## config.mk

```make
export PLATFORM = ihp-sg13g2
export DESIGN_NAME = seg_scan_decoder
export DESIGN_NICKNAME = d
export VERILOG_FILES = /design/src/rtl/seg_scan_decoder.sv
export SDC_FILE = /design/constraint.sdc
export NUM_CORES = 1
export LEC_CHECK = 0
export ABC_AREA = 1
export BUFFER_PORTS_ARGS = -buffer_cell sg13g2_buf_4
export CAP_MARGIN = 20
export CORE_ASPECT_RATIO = 1.4
export CORE_MARGIN = 22
export CORE_UTILIZATION = 43
export DETAILED_ROUTE_END_ITERATION = 7
export GPL_ROUTABILITY_DRIVEN = 1
export HOLD_SLACK_MARGIN = 0.03
export PLACE_DENSITY = 0.6
export SYNTH_ARGS = -nofsm -noshare
export SYNTH_HDL_FRONTEND = slang
export SYNTH_SLANG_ARGS = --single-unit
```

## constraint.sdc

```tcl
create_clock -name clk -period 1.79 [get_ports clk]
set_clock_uncertainty 0.15 [all_clocks]
set_input_delay 0.0895 -clock clk [delete_from_list [all_inputs] [get_ports clk]]
set_output_delay 0.0895 -clock clk [all_outputs]
set_load 0.01 [all_outputs]
```

## src/rtl/seg_scan_decoder.sv

```systemverilog
`default_nettype none
// ============================================================================
// Module   : seg_scan_decoder
// Purpose  : Receiver for an 8-digit multiplexed seven-segment scan bus.
//            Each scanned digit is debounced, its active-low segment pattern
//            is decoded back to a hex nibble, and the 8 nibbles are assembled
//            into a 32-bit word published with a one-cycle frame_valid pulse.
// Revision : 1.0 - initial release
// ----------------------------------------------------------------------------
// Parameters
//   STABLE_CYCLES  : consecutive samples sel/seg must hold before a digit is
//                    accepted (2..255)
//   TIMEOUT_CYCLES : cycles without an accepted digit before a partial frame
//                    is discarded (16..2^20-1)
// Ports
//   clk         in   1   system clock
//   rst         in   1   asynchronous, active-low reset
//   seg_in      in   8   observed segments, active-low, bit0=a..bit6=g, bit7=dp
//   sel_in      in   8   observed digit select, active-low one-hot
//   value_out   out  32  last error-free frame, digit i -> value_out[4i+3:4i]
//   frame_valid out  1   pulse: value_out just updated
//   frame_err   out  1   pulse: completed frame held an undecodable digit
//   timeout     out  1   pulse: partial frame discarded
//   dp_out      out  8   decimal-point bit per digit
// Build option
//   SEG_DP_CAPTURE_EN : when defined, seg[7] is captured per digit and
//                       published on dp_out; otherwise dp_out is 0 and seg[7]
//                       is ignored entirely.
// ============================================================================
module seg_scan_decoder #(
  parameter int STABLE_CYCLES  = 4,
  parameter int TIMEOUT_CYCLES = 65535
) (
  input  logic        clk,
  input  logic        rst,
  input  logic [7:0]  seg_in,
  input  logic [7:0]  sel_in,
  output logic [31:0] value_out,
  output logic        frame_valid,
  output logic        frame_err,
  output logic        timeout,
  output logic [7:0]  dp_out
);

  typedef enum logic [1:0] {
    IDLE    = 2'd0,
    SETTLE  = 2'd1,
    LATCHED = 2'd2
  } state_t;

`ifdef SEG_DP_CAPTURE_EN
  localparam logic [7:0] SEG_CMP_MASK = 8'hFF;
`else
  // dp bit excluded so a flickering decimal point cannot stall acceptance
  localparam logic [7:0] SEG_CMP_MASK = 8'h7F;
`endif
  localparam logic [7:0]  STAB_LAST = 8'(STABLE_CYCLES - 1);
  localparam logic [7:0]  STAB_MAX  = 8'(STABLE_CYCLES);
  localparam logic [19:0] TO_LAST   = 20'(TIMEOUT_CYCLES - 1);

  state_t      state, state_next;
  logic [7:0]  sel_r, seg_r;
  logic [7:0]  cand_sel, cand_seg;
  logic [7:0]  stab_cnt, stab_next;
  logic        load_cand, accept;
  logic [7:0]  sel_low;
  logic        sel_valid;
  logic [2:0]  sel_idx;
  logic        in_changed;
  logic [3:0]  dec_nib;
  logic        dec_ok;
  logic [31:0] shadow;
  logic [7:0]  mask;
  logic        err_flag;
  logic [19:0] to_cnt;
  logic        complete;

  // One-cycle input register; everything downstream uses only these copies.
  always_ff @(posedge clk or negedge rst) begin
    if (!rst) begin
      sel_r <= 8'hFF;
      seg_r <= 8'hFF;
    end else begin
      sel_r <= sel_in;
      seg_r <= seg_in;
    end
  end

  // Exactly one low select bit is a valid selection; x & (x-1) clears the
  // lowest set bit, so a zero result means at most one bit was set.
  always_comb begin
    sel_low   = ~sel_r;
    sel_valid = (sel_low != 8'h00) && ((sel_low & (sel_low - 8'd1)) == 8'h00);
    sel_idx   = 3'd0;
    for (int i = 0; i < 8; i++) begin
      if (sel_low[i]) sel_idx = 3'(i);
    end
  end

  // Active-low hex segment table.
  always_comb begin
    dec_ok  = 1'b1;
    dec_nib = 4'h0;
    case (seg_r[6:0])
      7'h40: dec_nib = 4'h0;
      7'h79: dec_nib = 4'h1;
      7'h24: dec_nib = 4'h2;
      7'h30: dec_nib = 4'h3;
      7'h19: dec_nib = 4'h4;
      7'h12: dec_nib = 4'h5;
      7'h02: dec_nib = 4'h6;
      7'h78: dec_nib = 4'h7;
      7'h00: dec_nib = 4'h8;
      7'h10: dec_nib = 4'h9;
      7'h08: dec_nib = 4'hA;
      7'h03: dec_nib = 4'hB;
      7'h46: dec_nib = 4'hC;
      7'h21: dec_nib = 4'hD;
      7'h06: dec_nib = 4'hE;
      7'h0E: dec_nib = 4'hF;
      default: dec_ok = 1'b0;
    endcase
  end

  // Candidate registers hold the sample being debounced, so comparing the
  // current sample against them is the same as comparing to last cycle.
  always_comb begin
    in_changed = (sel_r != cand_sel) || (((seg_r ^ cand_seg) & SEG_CMP_MASK) != 8'h00);
    state_next = state;
    stab_next  = stab_cnt;
    load_cand  = 1'b0;
    accept     = 1'b0;
    case (state)
      IDLE: begin
        if (sel_valid) begin
          state_next = SETTLE;
          stab_next  = 8'd1;
          load_cand  = 1'b1;
        end
      end
      SETTLE, LATCHED: begin
        if (in_changed) begin
          load_cand  = 1'b1;
          state_next = sel_valid ? SETTLE : IDLE;
          stab_next  = sel_valid ? 8'd1 : 8'd0;
        end else if (state == SETTLE) begin
          if (stab_cnt == STAB_LAST) begin
            accept     = 1'b1;
            state_next = LATCHED;
            stab_next  = STAB_MAX;
          end else begin
            stab_next = stab_cnt + 8'd1;
          end
        end
      end
      default: begin
        state_next = IDLE;
        stab_next  = 8'd0;
      end
    endcase
  end

  always_ff @(posedge clk or negedge rst) begin
    if (!rst) begin
      state    <= IDLE;
      stab_cnt <= 8'd0;
      cand_sel <= 8'hFF;
      cand_seg <= 8'hFF;
    end else begin
      state    <= state_next;
      stab_cnt <= stab_next;
      if (load_cand) begin
        cand_sel <= sel_r;
        cand_seg <= seg_r;
      end
    end
  end

  // Completion is evaluated the cycle after the mask fills; an accept can
  // never coincide with it because the FSM sits in LATCHED/SETTLE then.
  assign complete = !accept && (mask == 8'hFF);

  always_ff @(posedge clk or negedge rst) begin
    if (!rst) begin
      shadow      <= 32'h0;
      mask        <= 8'h00;
      err_flag    <= 1'b0;
      to_cnt      <= 20'd0;
      value_out   <= 32'h0;
      frame_valid <= 1'b0;
      frame_err   <= 1'b0;
      timeout     <= 1'b0;
    end else begin
      frame_valid <= 1'b0;
      frame_err   <= 1'b0;
      timeout     <= 1'b0;
      if (accept) begin
        // Accept takes priority over a timeout landing in the same cycle.
        mask                       <= mask | (8'd1 << sel_idx);
        shadow[{sel_idx, 2'b00} +: 4] <= dec_ok ? dec_nib : 4'h0;
        if (!dec_ok) err_flag <= 1'b1;
        to_cnt <= 20'd0;
      end else if (complete) begin
        if (err_flag) begin
          frame_err <= 1'b1;
        end else begin
          value_out   <= shadow;
          frame_valid <= 1'b1;
        end
        mask     <= 8'h00;
        err_flag <= 1'b0;
        to_cnt   <= 20'd0;
      end else if (mask != 8'h00) begin
        if (to_cnt == TO_LAST) begin
          mask     <= 8'h00;
          err_flag <= 1'b0;
          to_cnt   <= 20'd0;
          timeout  <= 1'b1;
        end else begin
          to_cnt <= to_cnt + 20'd1;
        end
      end
    end
  end

`ifdef SEG_DP_CAPTURE_EN
  logic [7:0] shadow_dp;

  always_ff @(posedge clk or negedge rst) begin
    if (!rst) begin
      shadow_dp <= 8'h00;
      dp_out    <= 8'h00;
    end else begin
      if (accept) shadow_dp[sel_idx] <= ~seg_r[7];
      if (complete && !err_flag) dp_out <= shadow_dp;
    end
  end
`else
  assign dp_out = 8'h00;
`endif

endmodule
`default_nettype wire

```

; ---- Word level (Yosys, flattened, before mapping)
; Index checks and enable logic that the tools add are counted.
[totals]
register_bits = 136
in_bits = 18
output_inout_bits = 43
word_cells = 124
[classes]
n_addsub = 4
n_eq_ne = 25
shift = 3
muxes = 53
n_bitwise = 6
n_reduce_logical = 19
[ops]
columns = cell, n
row1 = 20-bit 2-to-1 mux, 4
row2 = 8-bit 2-to-1 mux, 8
row3 = 4-bit case mux with 15 select lines, 1
row4 = 32-bit bitwise mux, 1
row5 = 4-bit by 7-bit variable shift with 32-bit output (first input constant), 1
row6 = 4-bit by 7-bit indexed part select with 32-bit output, 1
row7 = 7-bit equality test (second input constant), 4
row8 = 1-bit 2-to-1 mux, 25
row9 = 8-bit nonzero test, 3
row10 = 7-bit by 5-bit equality test with 1-bit output (second input constant), 3
row11 = 7-bit by 6-bit equality test with 1-bit output (second input constant), 3
row12 = 20-bit by 1-bit adder with 20-bit output (second input constant), 1
row13 = 20-bit by 16-bit equality test with 1-bit output (second input constant), 1
row14 = 3-bit 2-to-1 mux, 6
row15 = 8-bit case mux with 2 select lines, 1
row16 = 16-bit OR reduction, 1
row17 = 7-bit by 2-bit equality test with 1-bit output (second input constant), 2
row18 = 7-bit by 4-bit equality test with 1-bit output (second input constant), 2
row19 = 3-bit AND reduction, 3
row20 = 8-bit by 1-bit adder with 8-bit output (second input constant), 1
row21 = 8-bit bitwise AND, 1
row22 = 8-bit by 2-bit equality test with 1-bit output (second input constant), 1
row23 = 8-bit equality test (second input constant), 1
row24 = 8-bit logical NOT, 1
row25 = other kinds (25), 34

; ---- Logic depth before layout (Yosys ltp)
; Gate-level depths: netlist of run 1.
[depth]
depth_word = 11
mapped_depth = 13
mapped_depth_nobuf = 12

; ---- Least setup slack after synthesis of run 1
; No wires, ideal clock.
[synth_path]
path_kind = reg-to-reg
startpoint = register seg_r[5]
endpoint = register value_out[21]
setup_ps = 122
arrival_time_ps = 1139
required_ps = 1518
setup_slack_ps = 379
path_stages_with_launch = 13
n_path_buf = 5
period_less_slack_ps = 1411
path_cell_list = dfrbpq_1 buf_8 xor2_1 nor2_1 nand2_1 nor2_2 nand3_1 buf_4 nand3_1 buf_2 buf_8 buf_16 mux2_1
[synth_via]
elab_chain_len = 8
word_cells_on_any_way = 9
classes_between = mux: 2 / bitwise: 2 / reduce/logical: 5
[synth_rtl]
columns = element, line
row1 = from (decl), 62  ; logic [7:0] sel_r, seg_r;
row2 = from (signal assigned), 85  ; seg_r <= seg_in;
row3 = 7-bit XOR *, 128  ; in_changed = (sel_r != cand_sel) || (((seg_r ^ cand_seg) & SEG_CMP_MASK) != 8'h00);
row4 = 8-bit nonzero test *, 128
row5 = 1-bit logical OR *, 128
row6 = 1-bit 2-to-1 mux *, 142  ; if (in_changed) begin
row7 = 1-bit 2-to-1 mux *, 133  ; case (state)
row8 = 1-bit logical NOT, 181  ; assign complete = !accept && (mask == 8'hFF);
row9 = 1-bit logical AND, 181
row10 = 3-bit AND reduction (no line) *, n/a
row11 = to (signal assigned), 207  ; value_out <= shadow;
row12 = to (decl), 38  ; output logic [31:0] value_out,
; Mark *: on every way between the ends. The rest lies on a longest branch, timed or not.
; A chain may end at the register's enable or synchronous reset.

; ---- Final worst setup path of run 1
[layout_path]
startpoint = register seg_r[0]
endpoint = register shadow[4]
[layout_via]
elab_chain_len = 6
word_cells_on_any_way = 27
classes_between = eq/ne: 15 / shift: 1 / mux: 6 / bitwise: 1 / reduce/logical: 4
[layout_rtl]
columns = element, line
row1 = 7-bit by 4-bit equality test with 1-bit output (tied with other cells), 104  ; case (seg_r[6:0])
row2 = 16-bit OR reduction (no line), n/a
row3 = 1-bit 2-to-1 mux, 104
row4 = 4-bit 2-to-1 mux, 200  ; shadow[{sel_idx, 2'b00} +: 4] <= dec_ok ? dec_nib : 4'h0;
row5 = 4-bit by 7-bit indexed part select with 32-bit output, 200
row6 = 32-bit bitwise mux, 200
row7 = "to (signal, indexed assignment)", 200
row8 = to (decl), 72  ; logic [31:0] shadow;
; Parallel ways exist; a longest one is shown, timed or not.

==> flow_metrics.tcl, run 1 <==
set metrics [dict create \
    avgSynthCellArea_um2 16.68 \
    synth-compound-area-share 0.07539 \
    rsz0062_at_grt "no" \
    synth_comb_area_leader "simple AND/OR/NAND/NOR gates" \
    register_area_um2 6662 \
    start_util 0.4347 \
    via_per_inst 5.865 \
    max_freq_mhz 612.1 \
    outcome "finished with violations" \
    die_h_um 242.1 \
    worstPathArrival_ns 1.72 \
    tightest_slew_ns 0.2990 \
    max_cap_violations 0 \
    core_um2 27740 \
    diodes 0 \
    area_delta_synth_final_pct 22.48 \
    drt_iter0_markers 195 \
    final_common_cell "dfrbpq_1" \
    dpl.hpwl_um 15490 \
    cts.sinks 136 \
    grt_max_degree 17 \
    required_ns 1.87 \
    tapCellCount 0 \
    h-tree-depth 5 \
    num-nets-final 902 \
    critical_path_class "flip-flop to flip-flop" \
    period_share 0.9127 \
    fillers 1524 \
    p_switching_mw 1.509 \
    final-setup-viol-count 0 \
    drive_gt1_frac 0.1753 \
    intPower_mw 7.271 \
    root_buffer "buf_8" \
    cp-start-kind "flip-flop" \
    hp-class "input port to flip-flop" \
    drv_slew 0 \
    grt_pass1_vias 5310 \
    multiInputGateArea_um2 4373 \
    antenna_found_initial 0 \
    rows 52 \
    portBuffers 51 \
    fin_area_um2 14770 \
    grt_pass1_wl_um 32700 \
    pwr-share-comb 0.067 \
    cts_tree "built" \
    power_density_nw_per_um2 594.6 \
    worstPathMaxFanout 8 \
    synth_seq_cells 136 \
    ys_seq_area_frac 0.5526 \
    routed-via-count 5220 \
    synthMuxAreaShare 0.04364 \
    netlist_instances 723 \
    synth_xor_area_frac 0.02769 \
    clockPowerShare 0.427 \
    setup_ws_ns 0.1562 \
    ios 61 \
    p_sw_frac 0.1719 \
    place_congestion 0.4990 \
    mostFrequentLayoutCells "136 x dfrbpq_1, 99 x nand2_1, 94 x inv_1, 80 x nor2_1, 55 x buf_1" \
    cts-buffers-inserted 49 \
    yosysWarnings 1 \
    grt_overflow 0 \
    syn_area_um2 12060 \
    violations "max-fanout violations" \
    dieArea_um2 44920 \
    peakVddDrop_uv 9626 \
    die_x_um 185.5 \
    grt.total_usage 0.06280 \
    post-place-ws_ns 0.09210 \
    postPlaceCellArea_um2 12900 \
    drv_fanout 1 \
    fin_crit_ns 1.634 \
    clock_latency_ns 0.36 \
    avgRoutedWirePerCell_um 22.93 \
    final_hold_viol_count 0 \
    synthFlopType "dfrbpq_1" \
    synth-simple-area-share 0.2154 \
    p_leak_nw 914.8 \
    power_frac_seq 0.506 \
    clkTransAtPathRegs_ns 0.03 \
    clockBufferDepth 3 \
    ant_nets 0 \
    dr.pass1.iters 4 \
    synthDistinctLibCells 32 \
    max-slew-margin-rel 0.8807 \
    wirelength_um 20410 \
    fin_setup_tns_ns 0 \
    drc 0 \
    worst_setup_path_end_kind "flip-flop" \
]
-- power by group through the flow --
| stage | Sequential (mW) | Clock, mW | Combinational [mW] |
|---|---|---|---|
| floorplan | 4.46 | 0 | 0.405 |
| global placement | 4.47 | 0 | 0.543 |
| detailed placement | 4.48 | 0 | 0.560 |
| CTS | 4.45 | 3.79 | 0.584 |
| global route | 4.46 | 3.95 | 0.664 |
| finish | 4.45 | 3.75 | 0.588 |
-- metal layers --
layer	routed length (um)	share of wire	GRT usage
Metal2	11650	0.57	0.1670
Metal3	8377	0.41	0.09245
Metal4	371	0.018	0
Metal5	8	0.00039	0
-- worst max-delay path: stages (launching register included) --
cell,delay (ns)
dfrbpq_1,0.19
xor2_1,0.10
nor2_1,0.13
nand2_1,0.09
nor2_2,0.10
nand3_1,0.13
buf_8,0.11
buf_1,0.12
nor2_2,0.07
buf_1,0.17
nor2_1,0.06
a21oi_1,0.07
-- stage by stage --
step / utilization / cells / hold WS, ns / total power, mW
detailed placement: 0.4652 / 813 / 0.06125 / 5.037
finish: 0.5324 / 890 / 0.06312 / 8.781
floorplan: - / 730 / -0.009662 / 4.869
global route: 0.5324 / 890 / 0.04041 / 9.072
CTS: 0.5304 / 886 / 0.04297 / 8.824
global placement: 0.4652 / 813 / 0.06120 / 5.015
-- kinds of logic (layout without fill, tap and decap cells) --
logic type,count (synthesis),count (layout)
AND/OR/NAND/NOR,307,307
multiplexers,29,29
other,1,8
flip-flops,136,136
AO/OA/AOI/OAI,100,100
XOR/XNOR,23,23
buffers and inverters,127,287
-- worst paths after layout --
check	slack, ns	startpoint	cells past startpoint	end
worst max-delay path	0.16	seg_r[0]	11	shadow[4]
worst min-delay path	0.06	sel_in[0]	3	sel_r[0]
worst max register to register	0.16	seg_r[0]	11	shadow[4]
worst min register to register	0.14	shadow[24]	2	shadow[24]
max in group asynchronous	0.78	rst	4	to_cnt[1]
min in group asynchronous	0.29	rst	3	shadow[13]
-- cell usage after synthesis (2+ instances only) --
library cell | instances | share of area
nor3_1 | 17 | 0.013
xnor2_1 | 9 | 0.011
mux2_1 | 29 | 0.044
buf_8 | 10 | 0.020
nand3_1 | 27 | 0.020
nor2b_2 | 2 | 0.0021
inv_2 | 6 | 0.0036
nand2_1 | 99 | 0.060
nor3_2 | 4 | 0.0054
dfrbpq_1 | 136 | 0.55
xor2_1 | 14 | 0.017
nand3b_1 | 5 | 0.0053
nor2_1 | 81 | 0.049
nand2_2 | 9 | 0.0081
a21oi_1 | 54 | 0.041
nor2_2 | 16 | 0.014
nand4_1 | 11 | 0.0099
and2_1 | 3 | 0.0023
buf_4 | 4 | 0.0048
o21ai_1 | 45 | 0.034
inv_4 | 3 | 0.0027
nor4_1 | 7 | 0.0063
nor2b_1 | 11 | 0.0083
inv_1 | 86 | 0.039
buf_1 | 9 | 0.0054
nand2b_1 | 13 | 0.0098
buf_2 | 8 | 0.0060
-- what timing repair did --
action                                  4_1_cts  5_1_grt
endpoints found under the setup margin        0       30
hold endpoints to repair                     29        0
setup buffers                                 0        4
hold buffers                                 16        0
gates resized for setup                       0        6
-- flip-flops by register name, summed over array words and instances (netlist names), 8 cells and up --
name / cells
shadow: 32
to_cnt: 20
value_out: 32
stab_cnt: 8
mask: 8
cand_sel: 8
sel_r: 8
-- cell type report --
type / instances / share of cell area
clock inverter: 8 / 0.002949
multi-input combinational: 459 / 0.2961
timing repair buffer: 135 / 0.1071
inverter: 95 / 0.03686
clock buffer: 49 / 0.1019
sequential: 136 / 0.4512
tie: 8 / 0.003932
Note: power is estimated with default switching activity, not from simulation.
==> run 2, diff against run 1 <==
--- a/config.mk
+++ b/config.mk
@@ -15,6 +15,8 @@
 export GPL_ROUTABILITY_DRIVEN = 1
 export HOLD_SLACK_MARGIN = 0.03
 export PLACE_DENSITY = 0.6
+export RECOVER_POWER = 100
 export SYNTH_ARGS = -nofsm -noshare
 export SYNTH_HDL_FRONTEND = slang
 export SYNTH_SLANG_ARGS = --single-unit
+export TNS_END_PERCENT = 50
==> run 2 against run 1 <==
Worst setup slack worse by 0.0043 ns; combinational power down 2%; die area unchanged; global-route usage stayed put; the flow still finishes with violations (max-fanout violations).
==> flow_metrics.tcl, run 2 (synthesis gave the netlist of run 1 again) <==
set metrics [dict create \
    clkTransAtPathRegs_ns 0.02 \
    power_frac_seq 0.507 \
    worstPathArrival_ns 1.72 \
    area_delta_synth_final_pct 21.26 \
    grt_pass1_vias 5310 \
    drt_iter0_markers 213 \
    p_sw_frac 0.1719 \
    num-nets-final 902 \
    cp-start-kind "flip-flop" \
    slowest_delay_ns 0.19 \
    postPlaceCellArea_um2 12900 \
    max_cap_violations 0 \
    rsz0062_at_grt "no" \
    fin_area_um2 14620 \
    final_common_cell "dfrbpq_1" \
    drive_gt1_frac 0.1079 \
    drv_slew 0 \
    required_ns 1.87 \
    place_congestion 0.4990 \
    worst_setup_path_end_kind "flip-flop" \
    routed-via-count 5197 \
    p_switching_mw 1.508 \
    cts-buffers-inserted 49 \
    hp-class "flip-flop to flip-flop" \
    grt_overflow 0 \
    h-tree-depth 5 \
    rows 52 \
    mostFrequentLayoutCells "136 x dfrbpq_1, 101 x nand2_1, 95 x inv_1, 81 x nor2_1, 76 x buf_1" \
    period_share 0.9151 \
    ant_nets 0 \
    final-setup-viol-count 0 \
    wirelength_um 20410 \
    violations "max-fanout violations" \
    tightest_slew_ns 0.3037 \
    critical_path_class "flip-flop to flip-flop" \
    placedCellCount 813 \
    max_freq_mhz 610.5 \
    clockBufferDepth 3 \
    p_leak_nw 912.6 \
    portBuffers 51 \
    cts_tree "built" \
    grt.total_usage 0.06280 \
    diodes 0 \
    drv_fanout 1 \
    max-slew-margin-rel 0.8789 \
    antenna_found_initial 0 \
    clockPowerShare 0.427 \
    largest_registers "shadow x32, value_out x32, to_cnt x20" \
    grt_pass1_wl_um 32700 \
    dieArea_um2 44920 \
    power_density_nw_per_um2 600.0 \
    r2r_setup_slack_ns 0.15 \
    die_x_um 185.5 \
    drc 0 \
    path_cells "xor2_1, nor2_1, nand2_1, nor2_2, nand3_1, buf_8, buf_1, nor2b_2, buf_1, nand2_1, o21ai_1" \
    fin_crit_ns 1.638 \
    peakVddDrop_uv 9643 \
    root_buffer "buf_8" \
    outcome "finished with violations" \
    final_hold_viol_count 0 \
    avgRoutedWirePerCell_um 22.93 \
    dpl.hpwl_um 15490 \
    ios 61 \
    instances_no_fill 890 \
    worstPathMaxFanout 8 \
    grt_max_degree 17 \
    die_h_um 242.1 \
    cts.sinks 136 \
    core_um2 27740 \
    intPower_mw 7.264 \
    clock_latency_ns 0.36 \
    pwr-share-comb 0.066 \
    start_util 0.4347 \
    tapCellCount 0 \
    fin_setup_tns_ns 0 \
    crit_slowest_cell "dfrbpq_1" \
    via_per_inst 5.839 \
    dr.pass1.iters 4 \
]
==> run 2: cell types whose count changed in the layout (fill, tap and decap cells not counted), moves of 2 or more <==
cell	previous run	this run
buf_1	55	76
buf_2	8	4
buf_4	52	1
dlygate4sd2_1	0	34
nand2_1	99	101
nand2_2	9	7
==> run 2: area by class of cell <==
type | instances | area (um^2)
clock buffer | 49 | 1504
clock inverter | 8 | 43.55
fill | 1540 | 13120
inverter | 95 | 542.5
multi-input combinational | 459 | 4358
sequential | 136 | 6662
tie | 8 | 58.06
timing repair buffer | 135 | 1452
==> run 2: final timing paths <==
check	start	to	depth (start not counted)
max in group asynchronous	rst	shadow[21]	5
hold reg to reg	shadow[24]	shadow[24]	2
setup / recovery	seg_r[0]	shadow[22]	11
hold / removal	shadow[24]	shadow[24]	2
setup reg to reg	seg_r[0]	shadow[22]	11
min in group asynchronous	rst	cand_seg[5]	3
==> run 2: repair_timing <==
action	4_1_cts	5_1_grt
setup buffers	0	4
endpoints found under the hold margin	29	0
resized for setup	0	6
endpoints found under the setup margin	0	30
hold buffers	16	0
==> run 2: stage by stage <==
stage	power, mW	setup slack, ns	utilization	hold WS (ns)
floorplan	4.869	0.3791	-	-0.009662
global placement	5.015	0.09782	0.4652	0.06120
detailed placement	5.037	0.09210	0.4652	0.06125
CTS	8.824	0.08338	0.5304	0.04297
global route	9.063	0.006227	0.5271	0.1334
finish	8.773	0.1519	0.5271	0.1361
==> run 2: critical path: cells and delay by family, from the launching register on <==
family	cells	cell delay, ns
flops	1	0.19
buf+inv	3	0.40
simple gates	6	0.61
compound gates	1	0.04
xor+xnor	1	0.10
==> run 2: per-layer routing <==
layer	wire, um	track usage	vias up
Metal2	11660	0.1670	2351
Metal1	-	-	2753
Metal3	8383	0.09245	93
Metal5	0	0	-
Metal4	364	0	0
==> run 2: power by group through the flow <==
stage	combinational, mW	clock (mW)	sequential [mW]
after floorplan	0.405	0	4.46
after global placement	0.543	0	4.47
after detailed placement	0.560	0	4.48
after CTS	0.584	3.79	4.45
after global routing	0.655	3.95	4.46
final	0.579	3.75	4.45
